===== src/rtl/spectrum_bar_writer.sv =====
// spectrum_bar_writer: renders one frame-buffer column per accepted bar, with a decaying peak-hold marker
module spectrum_bar_writer #(
  parameter int COL_BW = 6,
  parameter int DECAY_FRAMES = 4,
  parameter int DECAY_BW = 2
) (
  input  logic              Clock,
  input  logic              Reset,
  input  logic              Start,
  input  logic [6:0]        Bar,
  input  logic              FrameStart,
  output logic              Busy,
  output logic              Done,
  output logic              WrEn,
  output logic [COL_BW+6:0] WrAddr,
  output logic [1:0]        WrData
);
  localparam int COLUMNS = 2**COL_BW;
  typedef enum logic [1:0] {IDLE, CALC, WRITE} state_t;
  state_t state_q, state_d;
  logic [COL_BW-1:0] col_q, col_d;
  logic [6:0] row_q, row_d, bar_q, bar_d;
  logic [6:0] peak_q [COLUMNS];
  logic [6:0] peak_d [COLUMNS];
  logic [DECAY_BW-1:0] dcnt_q, dcnt_d;
  logic decay_q, decay_d, pend_q, pend_d, done_q, done_d;
  logic [6:0] p, pd, np, wp;
  logic apply, wrap;
  // State register; reset aborts any sweep and clears the peak memory
  always_ff @(posedge Clock or posedge Reset) begin
    if (Reset) begin
      state_q <= IDLE;
      col_q <= '0;
      row_q <= '0;
      bar_q <= '0;
      dcnt_q <= '0;
      decay_q <= 1'b0;
      pend_q <= 1'b0;
      done_q <= 1'b0;
      for (int i = 0; i < COLUMNS; i++) peak_q[i] <= '0;
    end else begin
      state_q <= state_d;
      col_q <= col_d;
      row_q <= row_d;
      bar_q <= bar_d;
      dcnt_q <= dcnt_d;
      decay_q <= decay_d;
      pend_q <= pend_d;
      done_q <= done_d;
      peak_q <= peak_d;
    end
  end
  // Next-state: sweep sequencing, peak update, frame application (immediate in IDLE, deferred while busy)
  always_comb begin
    state_d = state_q;
    col_d = col_q;
    row_d = row_q;
    bar_d = bar_q;
    dcnt_d = dcnt_q;
    decay_d = decay_q;
    pend_d = pend_q | (FrameStart && state_q != IDLE);
    done_d = 1'b0;
    peak_d = peak_q;
    apply = 1'b0;
    p = peak_q[col_q];
    pd = (decay_q && p != 7'd0) ? p - 7'd1 : p;
    np = (bar_q > pd) ? bar_q : pd;
    unique case (state_q)
      IDLE: begin
        apply = FrameStart;
        if (Start) begin
          state_d = CALC;
          bar_d = Bar;
        end
      end
      CALC: begin
        peak_d[col_q] = np;
        row_d = '0;
        state_d = WRITE;
      end
      WRITE: begin
        row_d = row_q + 7'd1;
        if (row_q == 7'd127) begin
          state_d = IDLE;
          done_d = 1'b1;
          col_d = col_q + COL_BW'(1);
          apply = pend_q | FrameStart;
        end
      end
      default: state_d = IDLE;
    endcase
    wrap = dcnt_q == DECAY_BW'(DECAY_FRAMES - 1);
    if (apply) begin
      col_d = '0;
      pend_d = 1'b0;
      dcnt_d = wrap ? '0 : dcnt_q + DECAY_BW'(1);
      decay_d = wrap;
    end
  end
  // Pixel stream: bar below rBar, marker one row under the stored peak when it rises above the bar
  always_comb begin
    wp = peak_q[col_q];
    Busy = state_q != IDLE;
    Done = done_q;
    WrEn = state_q == WRITE;
    WrAddr = WrEn ? {col_q, row_q} : '0;
    WrData = !WrEn ? 2'b00 : (row_q < bar_q) ? 2'b01 : (wp > bar_q && row_q == wp - 7'd1) ? 2'b10 : 2'b00;
  end
endmodule


===== config.mk =====
export PLATFORM = asap7
export DESIGN_NAME = spectrum_bar_writer
export DESIGN_NICKNAME = d
export VERILOG_FILES = /design/src/rtl/spectrum_bar_writer.sv
export SDC_FILE = /design/constraint.sdc
export NUM_CORES = 1
export LEC_CHECK = 0
export BUFFER_PORTS_ARGS = -buffer_cell BUFx4_ASAP7_75t_R
export CAP_MARGIN = 5
export CORE_AREA = 1.5 1.5 37.4 37.6
export CORNER = TC
export CTS_BUF_LIST = BUFx4_ASAP7_75t_R
export DETAILED_ROUTE_END_ITERATION = 8
export DIE_AREA = 0 0 38.9 39.1
export PLACE_DENSITY = 0.56
export SLEW_MARGIN = 25
export SYNTH_ARGS = -nofsm -noshare
export SYNTH_HDL_FRONTEND = slang
export SYNTH_SLANG_ARGS = --single-unit

===== constraint.sdc =====
# times in ps, capacitances in fF
create_clock -name Clock -period 1810 [get_ports Clock]
set_input_delay 362 -clock Clock [delete_from_list [all_inputs] [get_ports Clock]]
set_output_delay 362 -clock Clock [all_outputs]
set_load 10 [all_outputs]

**Word-level counts from Yosys, hierarchy flattened**

Cells that the tools add are included.

- Register bits after elaboration: 475
- Bits of input ports: 11
- Output and inout port bits: 18
- Word-level logic and storage cells: 129

- Add/sub/neg operators: 4
- Magnitude comparators: 5
- Equal/unequal tests: 7
- Muxes and demuxes: 25
- Bitwise gates (word level): 3
- Reductions and logical operators: 13

Operators by type and width:

| cell | count |
|---|---|
| $bwmux W448 | 1 |
| $bmux W7 S6 | 1 |
| $demux W7 S6 | 1 |
| $mux W7 | 5 |
| $mux W6 | 3 |
| $gt A7 B7 Y1 | 2 |
| $pmux W7 S2 | 1 |
| $mux W13 | 1 |
| $mux W2 | 6 |
| $reduce_bool A2 Y1 | 4 |
| $add A7 B1 Y7 const B | 1 |
| $eq A7 B7 Y1 | 1 |
| $eq A7 B7 Y1 const B | 1 |
| $ge A7 B7 Y1 const B | 1 |
| $lt A7 B1 Y1 const B | 1 |
| $lt A7 B7 Y1 | 1 |
| $not A6 Y7 | 1 |
| $reduce_bool A7 Y1 | 1 |
| $sub A7 B1 Y7 const B | 1 |
| $add A6 B1 Y6 const B | 1 |
| $pmux W2 S3 | 1 |
| $reduce_and A2 Y1 | 3 |
| $eq A2 B2 Y1 const B | 2 |
| $logic_and A1 B1 Y1 | 4 |
| 8 further kinds | 12 |

**Longest topological paths before layout**

Gate-level depths: netlist of run 1.

- Word-level depth: 10
- Mapped depth: 20
- Gate-level depth less buffers: 13

**Worst setup path after synthesis of run 1**

No wires, ideal clock.

- Kind: reg-to-output
- From: reg col_q[0]
- To: out WrData[1]
- Arrival time: 528.6 ps
- Data required time: 1448.0 ps
- Slack: 919.4 ps
- Stages on the path, launching flop included: 15
- Buffers on the path: 4
- Cell sequence: DFFASRHQNx1 BUFx3 BUFx2 BUFx2 OA211x2 OR4x1 AND4x1 AND4x1 BUFx2 XNOR2x2 OR3x1 INVx1 OA211x2 AND4x1 AND5x1

- Longest elaborated chain between the ends: 10

RTL lines:

| element | RTL line | source |
|---|---|---|
| from (decl) | 21 | `logic [COL_BW-1:0] col_q, col_d;` |
| from (signal assigned) | 43 | `col_q <= col_d;` |
| $not A6 Y7 (not written as such) * | 102 | `wp = peak_q[col_q];` |
| $bmux W7 S6 * | 102 |  |
| $mux W7 (not written as such) * (2 in a row) | 102 |  |
| $sub A7 B1 Y7 | 107 | `WrData = !WrEn ? 2'b00 : (row_q < bar_q) ? 2'b01 : (wp > bar_q && row_q == wp - 7'd1) ? 2'b10 : 2'b00;` |
| $eq A7 B7 Y1 | 107 |  |
| $logic_and A1 B1 Y1 * | 107 |  |
| $mux W2 * (3 in a row) | 107 |  |
| to (decl) | 16 | `output logic [1:0] WrData` |

Every way passes the cells marked *; elsewhere a longest branch is shown, timed or not. The select of a mux whose other input is x is not followed.

**Worst setup path after layout of run 1**

- From: reg col_q[2]
- To: out WrData[1]

The elaborated chain is that of the path after synthesis.

==> results of run 1 <==
## per-layer routing
metal	wire length (um)	part of all wire [%]	global-route usage (%)
M7	4	0.026	0
M6	33	0.22	0.2209
M5	302	2.0	2.062
M4	1729	11	2.911
M3	7393	49	23.19
M2	5632	37	27.47
## kinds of logic after synthesis
family                   Yosys count  synth area share, %
AO/OA/AOI/OAI                   1187                36.30
AND/OR/NAND/NOR                 1038                18.34
buffers and inverters            742                9.193
flip-flops                       475                35.24
XOR/XNOR                          22               0.6933
adder cells (fa/ha/maj)            9               0.2311
other                              1             0.008559
## tightest hold or removal path: cells and delay by family, from the launching register on
kind / cells / cell delay (ps)
DFF: 1 / 53
AOI/OAI and AO/OA: 1 / 19
buffers and inverters: 1 / 9
## per-stage QoR
stage	hold WS, ps	utilization [%]	setup slack (ps)	area [um^2]
floorplan	66.12	-	122.4	531.7
global placement	67.15	40.25	570.0	518.2
detailed placement	67.65	40.28	555.7	518.6
CTS	67.23	41.45	505.2	533.8
global route	68.58	41.97	473.1	540.3
finish	67.18	41.97	503.7	540.3
## sequential cells by signal (all words and copies together) (netlist names)
signal	cells
peak_q	448
dcnt_q	2
pend_q	1
col_q	6
row_q	7
Done	1
decay_q	1
bar_q	7
state_q	2
## worst paths after layout
| path | endpoint | slack, ps | depth (start not counted) |
|---|---|---|---|
| worst max-delay path | WrData[1] | 504 | 13 |
| worst min-delay path | peak_q[3] | 67 | 2 |
| worst max register to register | peak_q[298] | 507 | 16 |
| worst min register to register | peak_q[3] | 67 | 2 |
| max in group asynchronous | peak_q[322] | 1215 | 5 |
| min in group asynchronous | peak_q[158] | 276 | 2 |
## power by group through the flow
stage	clock network [W]	registers, W	logic (W)
after floorplan	0	0.000230	0.000555
after global placement	0	0.000238	0.000608
after detailed placement	0	0.000238	0.000611
after CTS	0.000262	0.000233	0.000612
after global routing	0.000275	0.000235	0.000657
final	0.000261	0.000233	0.000643
## cell usage after synthesis, types with 2 or more instances
| library cell | instances | area share, % |
|---|---|---|
| DFFASRHQNx1 | 475 | 35 |
| NAND2x1 | 368 | 6.3 |
| OA31x2 | 338 | 14 |
| INVx1 | 337 | 2.9 |
| BUFx2 | 316 | 4.5 |
| AO32x1 | 252 | 5.8 |
| AND2x2 | 240 | 4.1 |
| AO21x1 | 179 | 3.1 |
| AO31x2 | 147 | 6.7 |
| OA211x2 | 133 | 3.0 |
| AND3x1 | 92 | 1.6 |
| OA21x2 | 83 | 1.7 |
| NOR2x1 | 81 | 1.4 |
| OR4x1 | 81 | 1.6 |
| AND4x1 | 63 | 1.3 |
| BUFx3 | 59 | 1.0 |
| OR3x1 | 53 | 0.91 |
| OR2x2 | 48 | 0.82 |
| XNOR2x2 | 19 | 0.60 |
| BUFx6f | 15 | 0.43 |
| AOI22x1 | 13 | 0.37 |
| BUFx4f | 13 | 0.30 |
| AO222x2 | 10 | 0.34 |
| MAJx2 | 9 | 0.23 |
| OAI21x1 | 8 | 0.18 |
| NAND3x1 | 6 | 0.19 |
| AO33x2 | 5 | 0.14 |
| AO221x1 | 3 | 0.086 |
| AO22x1 | 3 | 0.077 |
| AOI211x1 | 3 | 0.10 |
| OAI22x1 | 3 | 0.086 |
| AND2x4 | 2 | 0.057 |
| AO211x2 | 2 | 0.091 |
| AOI21x1 | 2 | 0.046 |
| NOR3x1 | 2 | 0.063 |
| OA22x2 | 2 | 0.057 |
| XOR2x2 | 2 | 0.063 |
## cell type report
class                   count  area (um^2)  share of cell area, %
well taps                 333        9.710                  1.797
repair buffers            106        15.63                  2.893
flip-flops and latches    475        180.1                  33.32
inverters                 338        15.06                  2.787
tie cells                 475        20.78                  3.845
clock buffers             134        13.68                  2.531
multi-input cells        2256        284.0                  52.56
clock inverters            24        1.443                 0.2671
## cells in the final DEF, fill, tap and decap left out, types with 8 or more instances in the layout
| cell type | instances |
|---|---|
| OR4x1 | 81 |
| XNOR2x2 | 19 |
| OA21x2 | 83 |
| OR2x2 | 48 |
| BUFx6f | 12 |
| OA31x2 | 338 |
| MAJx2 | 9 |
| AOI22x1 | 13 |
| AO21x1 | 179 |
| AND4x1 | 63 |
| INVx1 | 329 |
| AO222x2 | 10 |
| DFFASRHQNx1 | 475 |
| NOR2x1 | 81 |
| NAND2x1 | 368 |
| INVx3 | 9 |
| AO31x2 | 147 |
| TIEHIx1 | 475 |
| OA211x2 | 133 |
| AND2x2 | 240 |
| BUFx3 | 47 |
| BUFx4 | 162 |
| OR3x1 | 53 |
| BUFx24 | 10 |
| OAI21x1 | 8 |
| INVx2 | 22 |
| AO32x1 | 250 |
| AND3x1 | 92 |
==> results by group, run 1 <==
Power
  • Peak ir drop on the vdd network: around 0.0027 V
  • Switching fraction of total power: 56.81%
  • Leakage component of the power: 433.9 nW
  • Int Pwr: 0.0004907 W
  • Clock network fraction of total power: 22.9%
  • Sequential cell fraction of total power: 20.5%
  • Overall power after layout: 0.001137 W
  • Pwr/cell area: between 2000 and 2500 nW/um^2
  • Reported net switching power: 0.0006462 W
  • Combinational power share: 56.6%

Outcome
  • Result of the run: finished, final reports clean

Synthesis
  • Total standard cell area after synthesis: 511.0 um^2
  • Synthesized instance count: ~3500
  • Sequential-to-total area share from yosys stat: 35.24%
  • Average footprint of a synthesized cell: about 0.15 um^2
  • Count of different cell masters after synthesis: between 40 and 50
  • Most common flop cell mapped by yosys: DFFASRHQNx1
  • Synthesis-stage register bit count: around 480
  • Count of synthesis-stage warnings from yosys: 1
  • Ys async rst share: 100.0%

STA
  • Period utilisation layout: between 70 and 80%
  • Minimum clock period: 1306 ps
  • Worst-margin pin slew: 256.6 ps
  • Max_slew headroom: 19.81%
  • Sum of negative setup slack: 0 ps
  • RSZ-0062 raised after global routing: false
  • Worst-case clock skew: 10.26 ps
  • Maximum clock rate: between 700 and 800 MHz
  • Final setup vio count: 0
  • Number of hold violations in the final report: 0
  • Number of pins with negative max-slew slack in the final report: 0

Floorplan
  • I/O pin count: 29
  • Die width: 38.90 um
  • Starting Density: 39.69%
  • Floorplan core area: between 1000 and 1500 um^2
  • Row Count: 133
  • Area enclosed by the die boundary: 1521 um^2
  • Height of the die: between 30 and 40 um

Clocking
  • TritonCTS clock tree: done
  • Cells resized by post-CTS repair: 0
  • Bufs on Longest Clock Path: 3
  • Clk sink count: 475
  • Latest clock arrival within the worst-skew pair: 119 ps
  • Hold buffer count at cts: 0
  • Cell at the root of the clock tree: BUFx4
  • Clock buffer count from CTS: 90
  • Clock slew seen by the registers of the worst setup and hold paths: 19 ps
  • Buffers inserted during post-CTS setup optimization: 0
  • CTS H-tree depth: 3

Placed design
  • Number of port buffers: 28
  • Number of placed cells counting well taps: 3965
  • Hpwl dp: about 8700 um
  • Routability congestion estimate: between 0.5 and 0.6

Global routing
  • Overflow left after global routing: 0
  • Pin count of the biggest net entering global routing: 117
  • Total routing resource utilization after global routing: between 10% and 20%
  • Number of global-route vias before repair: around 32000
  • First-pass GRT wire length: 21240 um

Final layout
  • Ant. Diodes: 0
  • Total of fill cells in the finished design: 6206
  • Final Instance Count excl. Fillers: 4141
  • Layout cell share with drive strength beyond 1: 34.64%
  • Synthesis-to-finish area growth: 5.741%
  • Number of nets in the final layout: 3753

Drt
  • Via count: roughly 38000
  • Initial DRC Count: 995
  • Via count normalized by instance count: 9.197
  • First-pass detailed-route iteration total: 4
  • Total DRC errors in the routed layout: 0
  • Detail-routed net length per standard cell: roughly 3.6 um
  • Detailed-route wire length: 15100 um
  • Number of antenna-violating nets in the routed design: 0

Worst setup path
  • Critical path arrival: 944 ps
  • Category of cells accounting for the largest share of critical-path delay: simple AND/OR/NAND/NOR gates
  • Launch point of the critical path: col_q[2]
  • Largest stage delay, worst path: 136 ps
  • Maximum fanout count along the critical path: 26
  • Crit-path cells: BUFx3, NOR2x1, BUFx3, OA211x2, AO21x1, OR4x1, AND4x1, AND4x1, OR4x1, OR2x2, XNOR2x2, AND5x1, BUFx4
  • Setup crit end kind: output port
  • Path type of the worst setup path: reg -> out
  • Crit-path slowest cell: DFFASRHQNx1
  • Worst r2r src: col_q[2]
  • Kind of start point of the critical path: flop
  • Count of buffering cells on the critical path with inverters included: 3
  • Worst EP required: between 1000 and 1500 ps

Min path
  • Min-delay src: peak_q[3]
  • Hold/Removal Path Class: reg -> reg

Flow run
  • Max-cap check violation count: 0
Note: power is estimated with default switching activity, not from simulation.
==> run 2, diff against run 1 <==
==> constraint.sdc (replaced) <==
# times in ps, capacitances in fF
create_clock -name Clock -period 1350 [get_ports Clock]
set_input_delay 270 -clock Clock [delete_from_list [all_inputs] [get_ports Clock]]
set_output_delay 270 -clock Clock [all_outputs]
set_load 10 [all_outputs]
==> results by group, run 2 (synthesis gave the netlist of run 1 again) <==
Outcome
  • Result of the run: finished, final reports clean (unchanged)

STA
  • Sum of negative setup slack: 0 ps (unchanged)
  • Setup WS post-layout: 199.3 ps (was 503.7 ps)
  • Maximum clock rate: 869.0 MHz
  • Minimum clock period: 1151 ps
  • Number of hold violations in the final report: 0 (unchanged)
  • RSZ-0062 raised after global routing: false (unchanged)
  • Worst-case clock skew: 10.69 ps (was 10.26 ps)
  • Worst-margin pin slew: 262.8 ps (was 256.6 ps)
  • Final setup vio count: 0 (unchanged)
  • Period utilisation layout: 85.24%
  • Max_slew headroom: 17.89% (was 19.81%)
  • Number of pins with negative max-slew slack in the final report: 0 (unchanged)

Global routing
  • First-pass GRT wire length: 21160 um (was 21240 um)
  • Number of global-route vias before repair: 31430 (was 31680)
  • Total routing resource utilization after global routing: 11.41% (was 11.45%)
  • Pin count of the biggest net entering global routing: 136 (was 117)
  • Overflow left after global routing: 0 (unchanged)

Clocking
  • Hold buffer count at cts: 0 (unchanged)
  • Clock buffer count from CTS: 89 (was 90)
  • Bufs on Longest Clock Path: 3 (unchanged)
  • Cell at the root of the clock tree: BUFx4 (unchanged)
  • CTS H-tree depth: 3 (unchanged)
  • Latest clock arrival within the worst-skew pair: 120 ps (was 119 ps)
  • Clock slew seen by the registers of the worst setup and hold paths: 18 ps (was 19 ps)
  • Clk sink count: 475 (unchanged)
  • TritonCTS clock tree: done (unchanged)
  • Cells resized by post-CTS repair: 0 (unchanged)
  • Buffers inserted during post-CTS setup optimization: 0 (unchanged)

Worst setup path
  • Kind of start point of the critical path: flop (unchanged)
  • Critical path arrival: 881 ps (was 944 ps)
  • Setup crit end kind: output port (unchanged)
  • Maximum fanout count along the critical path: 70 (was 26)
  • Worst EP required: 1080 ps (was 1448 ps)
  • Path type of the worst setup path: reg -> out (unchanged)

Power
  • Peak ir drop on the vdd network: 0.004189 V (was 0.002721 V)
  • Pwr/cell area: 2800 nW/um^2 (was 2105 nW/um^2)
  • Leakage component of the power: 429.3 nW (was 433.9 nW)

Floorplan
  • Row Count: 133 (unchanged)
  • Floorplan core area: 1288 um^2 (unchanged)
  • Starting Density: 39.69% (unchanged)
  • Die width: 38.90 um (unchanged)
  • Height of the die: 39.10 um (unchanged)
  • I/O pin count: 29 (unchanged)
  • Area enclosed by the die boundary: 1521 um^2 (unchanged)

Drt
  • Initial DRC Count: 939 (was 995)
  • Via count: 37830 (was 38080)
  • Detailed-route wire length: 15000 um (was 15100 um)
  • Detail-routed net length per standard cell: 3.626 um (was 3.645 um)
  • Number of antenna-violating nets in the routed design: 0 (unchanged)
  • First-pass detailed-route iteration total: 4 (unchanged)
  • Total DRC errors in the routed layout: 0 (unchanged)
  • Via count normalized by instance count: 9.146 (was 9.197)

Min path
  • Hold/Removal Path Class: reg -> reg (unchanged)

Final layout
  • Flip-flop count of the largest register, all copies and words added: 448 (unchanged)
  • Ant. Diodes: 0 (unchanged)
  • Total of fill cells in the finished design: 6268 (was 6206)
  • Top library cells by usage in the layout, fill and taps aside: DFFASRHQNx1, TIEHIx1, NAND2x1, OA31x2, INVx1 (unchanged)
  • Area of all placed cells without fillers: 538.3 um^2 (was 540.3 um^2)
  • Largest registers ranked by flip-flop count: peak_q (448), bar_q (7), row_q (7) (unchanged)
  • Synthesis-to-finish area growth: 5.344% (was 5.741%)
  • Register containing the most flip-flops in the final layout: peak_q (unchanged)
  • Number of nets in the final layout: 3754 (was 3753)
  • Layout cell share with drive strength beyond 1: 34.55% (was 34.64%)

Placed design
  • Hpwl dp: 8858 um (was 8688 um)
  • Number of port buffers: 28 (unchanged)
  • Post-place setup slack: 287.2 ps (was 555.7 ps)
  • Post-placement cell area: 519.8 um^2 (was 518.6 um^2)
  • Routability congestion estimate: 0.5821 (was 0.5891)

Flow run
  • Max-cap check violation count: 0 (unchanged)
==> run 2: changes by cell type in the layout (fill, tap and decap cells not counted) <==
cell	change
BUFx6f	+15
INVx2	-3
INVx8	+1
BUFx24	-3
BUFx3	-3
INVx3	-1
BUFx16f	-6
BUFx4	-4
BUFx10	-1
==> run 2: routing by layer <==
metal  vias up  track usage (%)  routed length, um
M7           -                0                  0
M6           0                0                  0
M5           0            1.927                284
M4         239            3.227               1740
M3        2702            23.36               7415
M2       22250            27.07               5558
M1       12640                -                  -
==> run 2: power by group <==
part | switching [W] | internal, W | total (W)
Sequential | 0.0000294 | 0.000283 | 0.000313
Combinational | 0.000668 | 0.000184 | 0.000852
Clock | 0.000168 | 0.000174 | 0.000342
Total | 0.000866 | 0.000641 | 0.00151
==> run 2: path summary, 6_finish.rpt <==
path                                  from           to  slack [ps]  cells past startpoint
worst max-delay path              col_q[0]    WrData[1]         199                     15
worst min-delay path            peak_q[80]   peak_q[80]          67                      2
worst max register to register    col_q[0]  peak_q[113]         213                     18
worst min register to register  peak_q[80]   peak_q[80]          67                      2
max in group asynchronous            Reset   peak_q[41]         868                      5
min in group asynchronous            Reset  peak_q[132]         178                      2
==> run 2: through the flow <==
stage / power [W] / util, % / hold slack (ps) / cells
3_3_place_gp: 0.001151 / 40.37 / 67.16 / 3972
2_1_floorplan: 0.001051 / - / 66.12 / 3948
6_report: 0.001507 / 41.81 / 66.90 / 4136
5_1_grt: 0.001546 / 41.81 / 68.59 / 4136
3_5_place_dp: 0.001151 / 40.37 / 67.65 / 3972
4_1_cts: 0.001489 / 41.50 / 67.34 / 4123
==> run 2: critical path, cell delays in order (launching register included) <==
cell and delay, ps:
DFFASRHQNx1 86, BUFx10 39, BUFx24 29, BUFx24 61, AND2x2 45, AO21x1 24, AO222x2 43, OR2x2 31
OA21x2 26, NAND3x1 69, NOR2x1 52, XNOR2x2 37, OA211x2 26, AND4x1 31, AND5x1 44, BUFx4 37
==> run 2: final cells by class <==
cell class | count | area, um^2 | share of cell area (%)
clock inverter | 21 | 1.283 | 0.2383
clock buffer | 130 | 13.27 | 2.465
tap | 333 | 9.710 | 1.804
multi-input combinational | 2256 | 284.0 | 52.75
inverter | 338 | 15.12 | 2.809
timing repair buffer | 108 | 14.11 | 2.622
sequential | 475 | 180.1 | 33.45
tie | 475 | 20.78 | 3.859
==> run 3, diff against run 2 <==
--- a/config.mk
+++ b/config.mk
@@ -7,12 +7,12 @@
 export LEC_CHECK = 0
 export BUFFER_PORTS_ARGS = -buffer_cell BUFx4_ASAP7_75t_R
 export CAP_MARGIN = 5
-export CORE_AREA = 1.5 1.5 37.4 37.6
+export CORE_AREA = 1.5 1.5 30.8 31
 export CORNER = TC
 export CTS_BUF_LIST = BUFx4_ASAP7_75t_R
 export DETAILED_ROUTE_END_ITERATION = 8
-export DIE_AREA = 0 0 38.9 39.1
-export PLACE_DENSITY = 0.56
+export DIE_AREA = 0 0 32.3 32.5
+export PLACE_DENSITY = 0.77
 export SLEW_MARGIN = 25
 export SYNTH_ARGS = -nofsm -noshare
 export SYNTH_HDL_FRONTEND = slang
==> constraint.sdc (replaced) <==
# times in ps, capacitances in fF
create_clock -name Clock -period 1350 [get_ports Clock]
set_input_delay 67.5 -clock Clock [delete_from_list [all_inputs] [get_ports Clock]]
set_output_delay 67.5 -clock Clock [all_outputs]
set_load 10 [all_outputs]
==> results by group, run 3 (synthesis gave the netlist of run 1 again) <==
Placed design
  • Hpwl dp: 7731 um (was 8858 um)
  • Number of port buffers: 28 (unchanged)
  • Routability congestion estimate: 0.6133 (was 0.5821)
  • Post-place setup slack: 310.4 ps (was 287.2 ps)

STA
  • Worst-case clock skew: 10.69 ps (about the same)
  • Worst-margin pin slew: 333.1 ps (was 262.8 ps)
  • Maximum clock rate: 880.1 MHz (was 869.0 MHz)
  • Sum of negative setup slack: 0 ps (unchanged)
  • Max_slew headroom: -4.093% (was 17.89%)
  • Number of hold violations in the final report: 0 (unchanged)
  • Minimum clock period: 1136 ps (was 1151 ps)
  • Hold WS: 9.376 ps (was 66.90 ps)
  • Setup WS post-layout: 213.7 ps (was 199.3 ps)
  • Period utilisation layout: 84.17% (was 85.24%)
  • Final setup vio count: 0 (unchanged)
  • RSZ-0062 raised after global routing: false (unchanged)
  • Number of pins with negative max-slew slack in the final report: 22 (was 0)

Clocking
  • Bufs on Longest Clock Path: 3 (unchanged)
  • Clk sink count: 475 (unchanged)
  • Buffers inserted during post-CTS setup optimization: 0 (unchanged)
  • Hold buffer count at cts: 18 (was 0)
  • Cells resized by post-CTS repair: 0 (unchanged)
  • TritonCTS clock tree: done (unchanged)
  • Cell at the root of the clock tree: BUFx4 (unchanged)
  • CTS H-tree depth: 3 (unchanged)
  • Clock slew seen by the registers of the worst setup and hold paths: 19 ps (was 18 ps)
  • Clock buffer count from CTS: 87 (was 89)
  • Latest clock arrival within the worst-skew pair: 114 ps (was 120 ps)

Final layout
  • Layout cell share with drive strength beyond 1: 34.67% (was 34.55%)
  • Number of nets in the final layout: 3759 (was 3754)
  • Flip-flop count of the largest register, all copies and words added: 448 (unchanged)
  • Register containing the most flip-flops in the final layout: peak_q (unchanged)
  • Total of fill cells in the finished design: 4125 (was 6268)
  • Largest registers ranked by flip-flop count: peak_q (448), bar_q (7), row_q (7) (unchanged)
  • Synthesis-to-finish area growth: 5.333% (was 5.344%)
  • Ant. Diodes: 0 (unchanged)
  • Top library cells by usage in the layout, fill and taps aside: DFFASRHQNx1, TIEHIx1, NAND2x1, OA31x2, INVx1 (unchanged)

Worst setup path
  • Count of buffering cells on the critical path with inverters included: 5 (was 4)
  • Critical R2R Capture: peak_q[44] (was peak_q[113])
  • Category of cells accounting for the largest share of critical-path delay: compound AO/OA/AOI/OAI gates (was simple AND/OR/NAND/NOR gates)
  • Worst EP required: 1439 ps (was 1080 ps)
  • Critical path arrival: 1225 ps (was 881 ps)
  • Path depth of the worst reg2reg path: 18 (unchanged)
  • Top cell by count, worst path: BUFx6f (was BUFx24)
  • Worst R2R Setup Slack: 214 ps (was 213 ps)
  • Path type of the worst setup path: reg -> reg (was reg -> out)
  • Worst r2r src: col_q[0] (unchanged)
  • Kind of start point of the critical path: flop (unchanged)
  • Largest stage delay, worst path: 75 ps (was 86 ps)
  • Setup crit end kind: flop (was output port)
  • Crit-path cells: BUFx6f, BUFx6f, BUFx24, AND2x2, AO21x1, AO222x2, OR2x2, OA21x2, NAND3x1, NOR3x1, AO32x1, OR2x2, AO32x2, NAND2x1, BUFx3, AO22x2, BUFx6f, OA31x2 (was BUFx10, BUFx24, BUFx24, AND2x2, AO21x1, AO222x2, OR2x2, OA21x2, NAND3x1, NOR2x1, XNOR2x2, OA211x2, AND4x1, AND5x1, BUFx4)
  • Crit-path slowest cell: AO32x2 (was DFFASRHQNx1)
  • Maximum fanout count along the critical path: 79 (was 70)

Outcome
  • Result of the run: finished, violations left (was finished, final reports clean)
  • Violated checks: slew limit

Global routing
  • Pin count of the biggest net entering global routing: 163 (was 136)
  • Overflow left after global routing: 0 (unchanged)
  • First-pass GRT wire length: 19490 um (was 21160 um)
  • Number of global-route vias before repair: 32570 (was 31430)
  • Total routing resource utilization after global routing: 14.72% (was 11.41%)

Power
  • Combinational power share: 56.4% (was 56.5%)
  • Int Pwr: 0.0006516 W (was 0.0006410 W)
  • Sequential cell fraction of total power: 21.0% (was 20.8%)
  • Pwr/cell area: 2770 nW/um^2 (was 2800 nW/um^2)
  • Clock network fraction of total power: 22.6% (was 22.7%)
  • Peak ir drop on the vdd network: 0.002910 V (was 0.004189 V)
  • Reported net switching power: 0.0008390 W (was 0.0008660 W)
  • Switching fraction of total power: 56.27% (was 57.45%)
  • Leakage component of the power: 431.3 nW (was 429.3 nW)

Floorplan
  • I/O pin count: 29 (unchanged)
  • Starting Density: 59.88% (was 39.69%)
  • Floorplan core area: 853.5 um^2 (was 1288 um^2)
  • Area enclosed by the die boundary: 1050 um^2 (was 1521 um^2)
  • Row Count: 108 (was 133)
  • Height of the die: 32.50 um (was 39.10 um)
  • Die width: 32.30 um (was 38.90 um)

Drt
  • Detailed-route wire length: 13360 um (was 15000 um)
  • Via count normalized by instance count: 9.270 (was 9.146)
  • Via count: 37830 (about the same)
  • First-pass detailed-route iteration total: 5 (was 4)
  • Initial DRC Count: 1153 (was 939)
  • Total DRC errors in the routed layout: 0 (unchanged)
  • Detail-routed net length per standard cell: 3.274 um (was 3.626 um)
  • Number of antenna-violating nets in the routed design: 0 (unchanged)

Flow run
  • Max-cap check violation count: 0 (unchanged)

Min path
  • Hold/Removal Path Class: in -> async (was reg -> reg)
[run 3: cell count changes in the layout (fill, tap and decap cells not counted)]
cell     delta
BUFx10      +4
BUFx16f     +3
BUFx2      +19
BUFx24      +3
BUFx3      -10
BUFx4       -1
BUFx6f     -12
INVx2       +4
INVx3       -2
INVx4       -1
[run 3: how the worst max path moves through the flow]
stage	startpoint	endpoint	depth (start not counted)
detailed placement	col_q[0]	peak_q[51]	17
floorplan	Reset	Done	1
CTS	col_q[0]	peak_q[51]	17
global placement	col_q[0]	peak_q[44]	17
finish	col_q[0]	peak_q[44]	18
global route	col_q[0]	peak_q[30]	18
[run 3: area by class of cell]
class                           instances  area, um^2  area share [%]
Multi-Input combinational cell       2256       284.0           52.76
Sequential cell                       475       180.1           33.45
Tie cell                              475       20.78           3.860
Timing Repair Buffer                  115       15.97           2.966
Inverter                              338       15.10           2.806
Clock buffer                          129       13.17           2.446
Tap cell                              271       7.902           1.468
Clock inverter                         22       1.298          0.2411
[run 3: tightest hold or removal path, stage by stage]
cell and delay [ps]:
BUFx2 15, BUFx4 24, BUFx2 24, INVx8 14
[run 3: power groups by stage]
stage                     sequential [W]  clock (W)  combinational, W
after global routing            0.000314   0.000351          0.000853
after detailed placement        0.000319          0          0.000798
after floorplan                 0.000307          0          0.000744
after global placement          0.000319          0          0.000796
after CTS                       0.000312   0.000334          0.000800
final                           0.000313   0.000338          0.000841
[run 3: metal layers]
metal,global-route usage (%),routed length (um),vias to the layer above,part of all wire [%]
M7,0.2357,25,-,0.19
M2,34.39,4035,20770,30
M1,-,-,12650,-
M5,3.026,379,19,2.8
M6,0.01181,11,6,0.082
M3,29.31,6409,4037,48
M4,5.429,2500,352,19
[run 3: through the flow]
step / area [um^2] / instances / power, W / util [%]
floorplan: 531.8 / 3948 / 0.001051 / -
global placement: 517.1 / 3898 / 0.001114 / 60.59
detailed placement: 517.1 / 3898 / 0.001117 / 60.59
CTS: 532.9 / 4067 / 0.001446 / 62.44
global route: 538.3 / 4081 / 0.001517 / 63.07
finish: 538.3 / 4081 / 0.001491 / 63.07
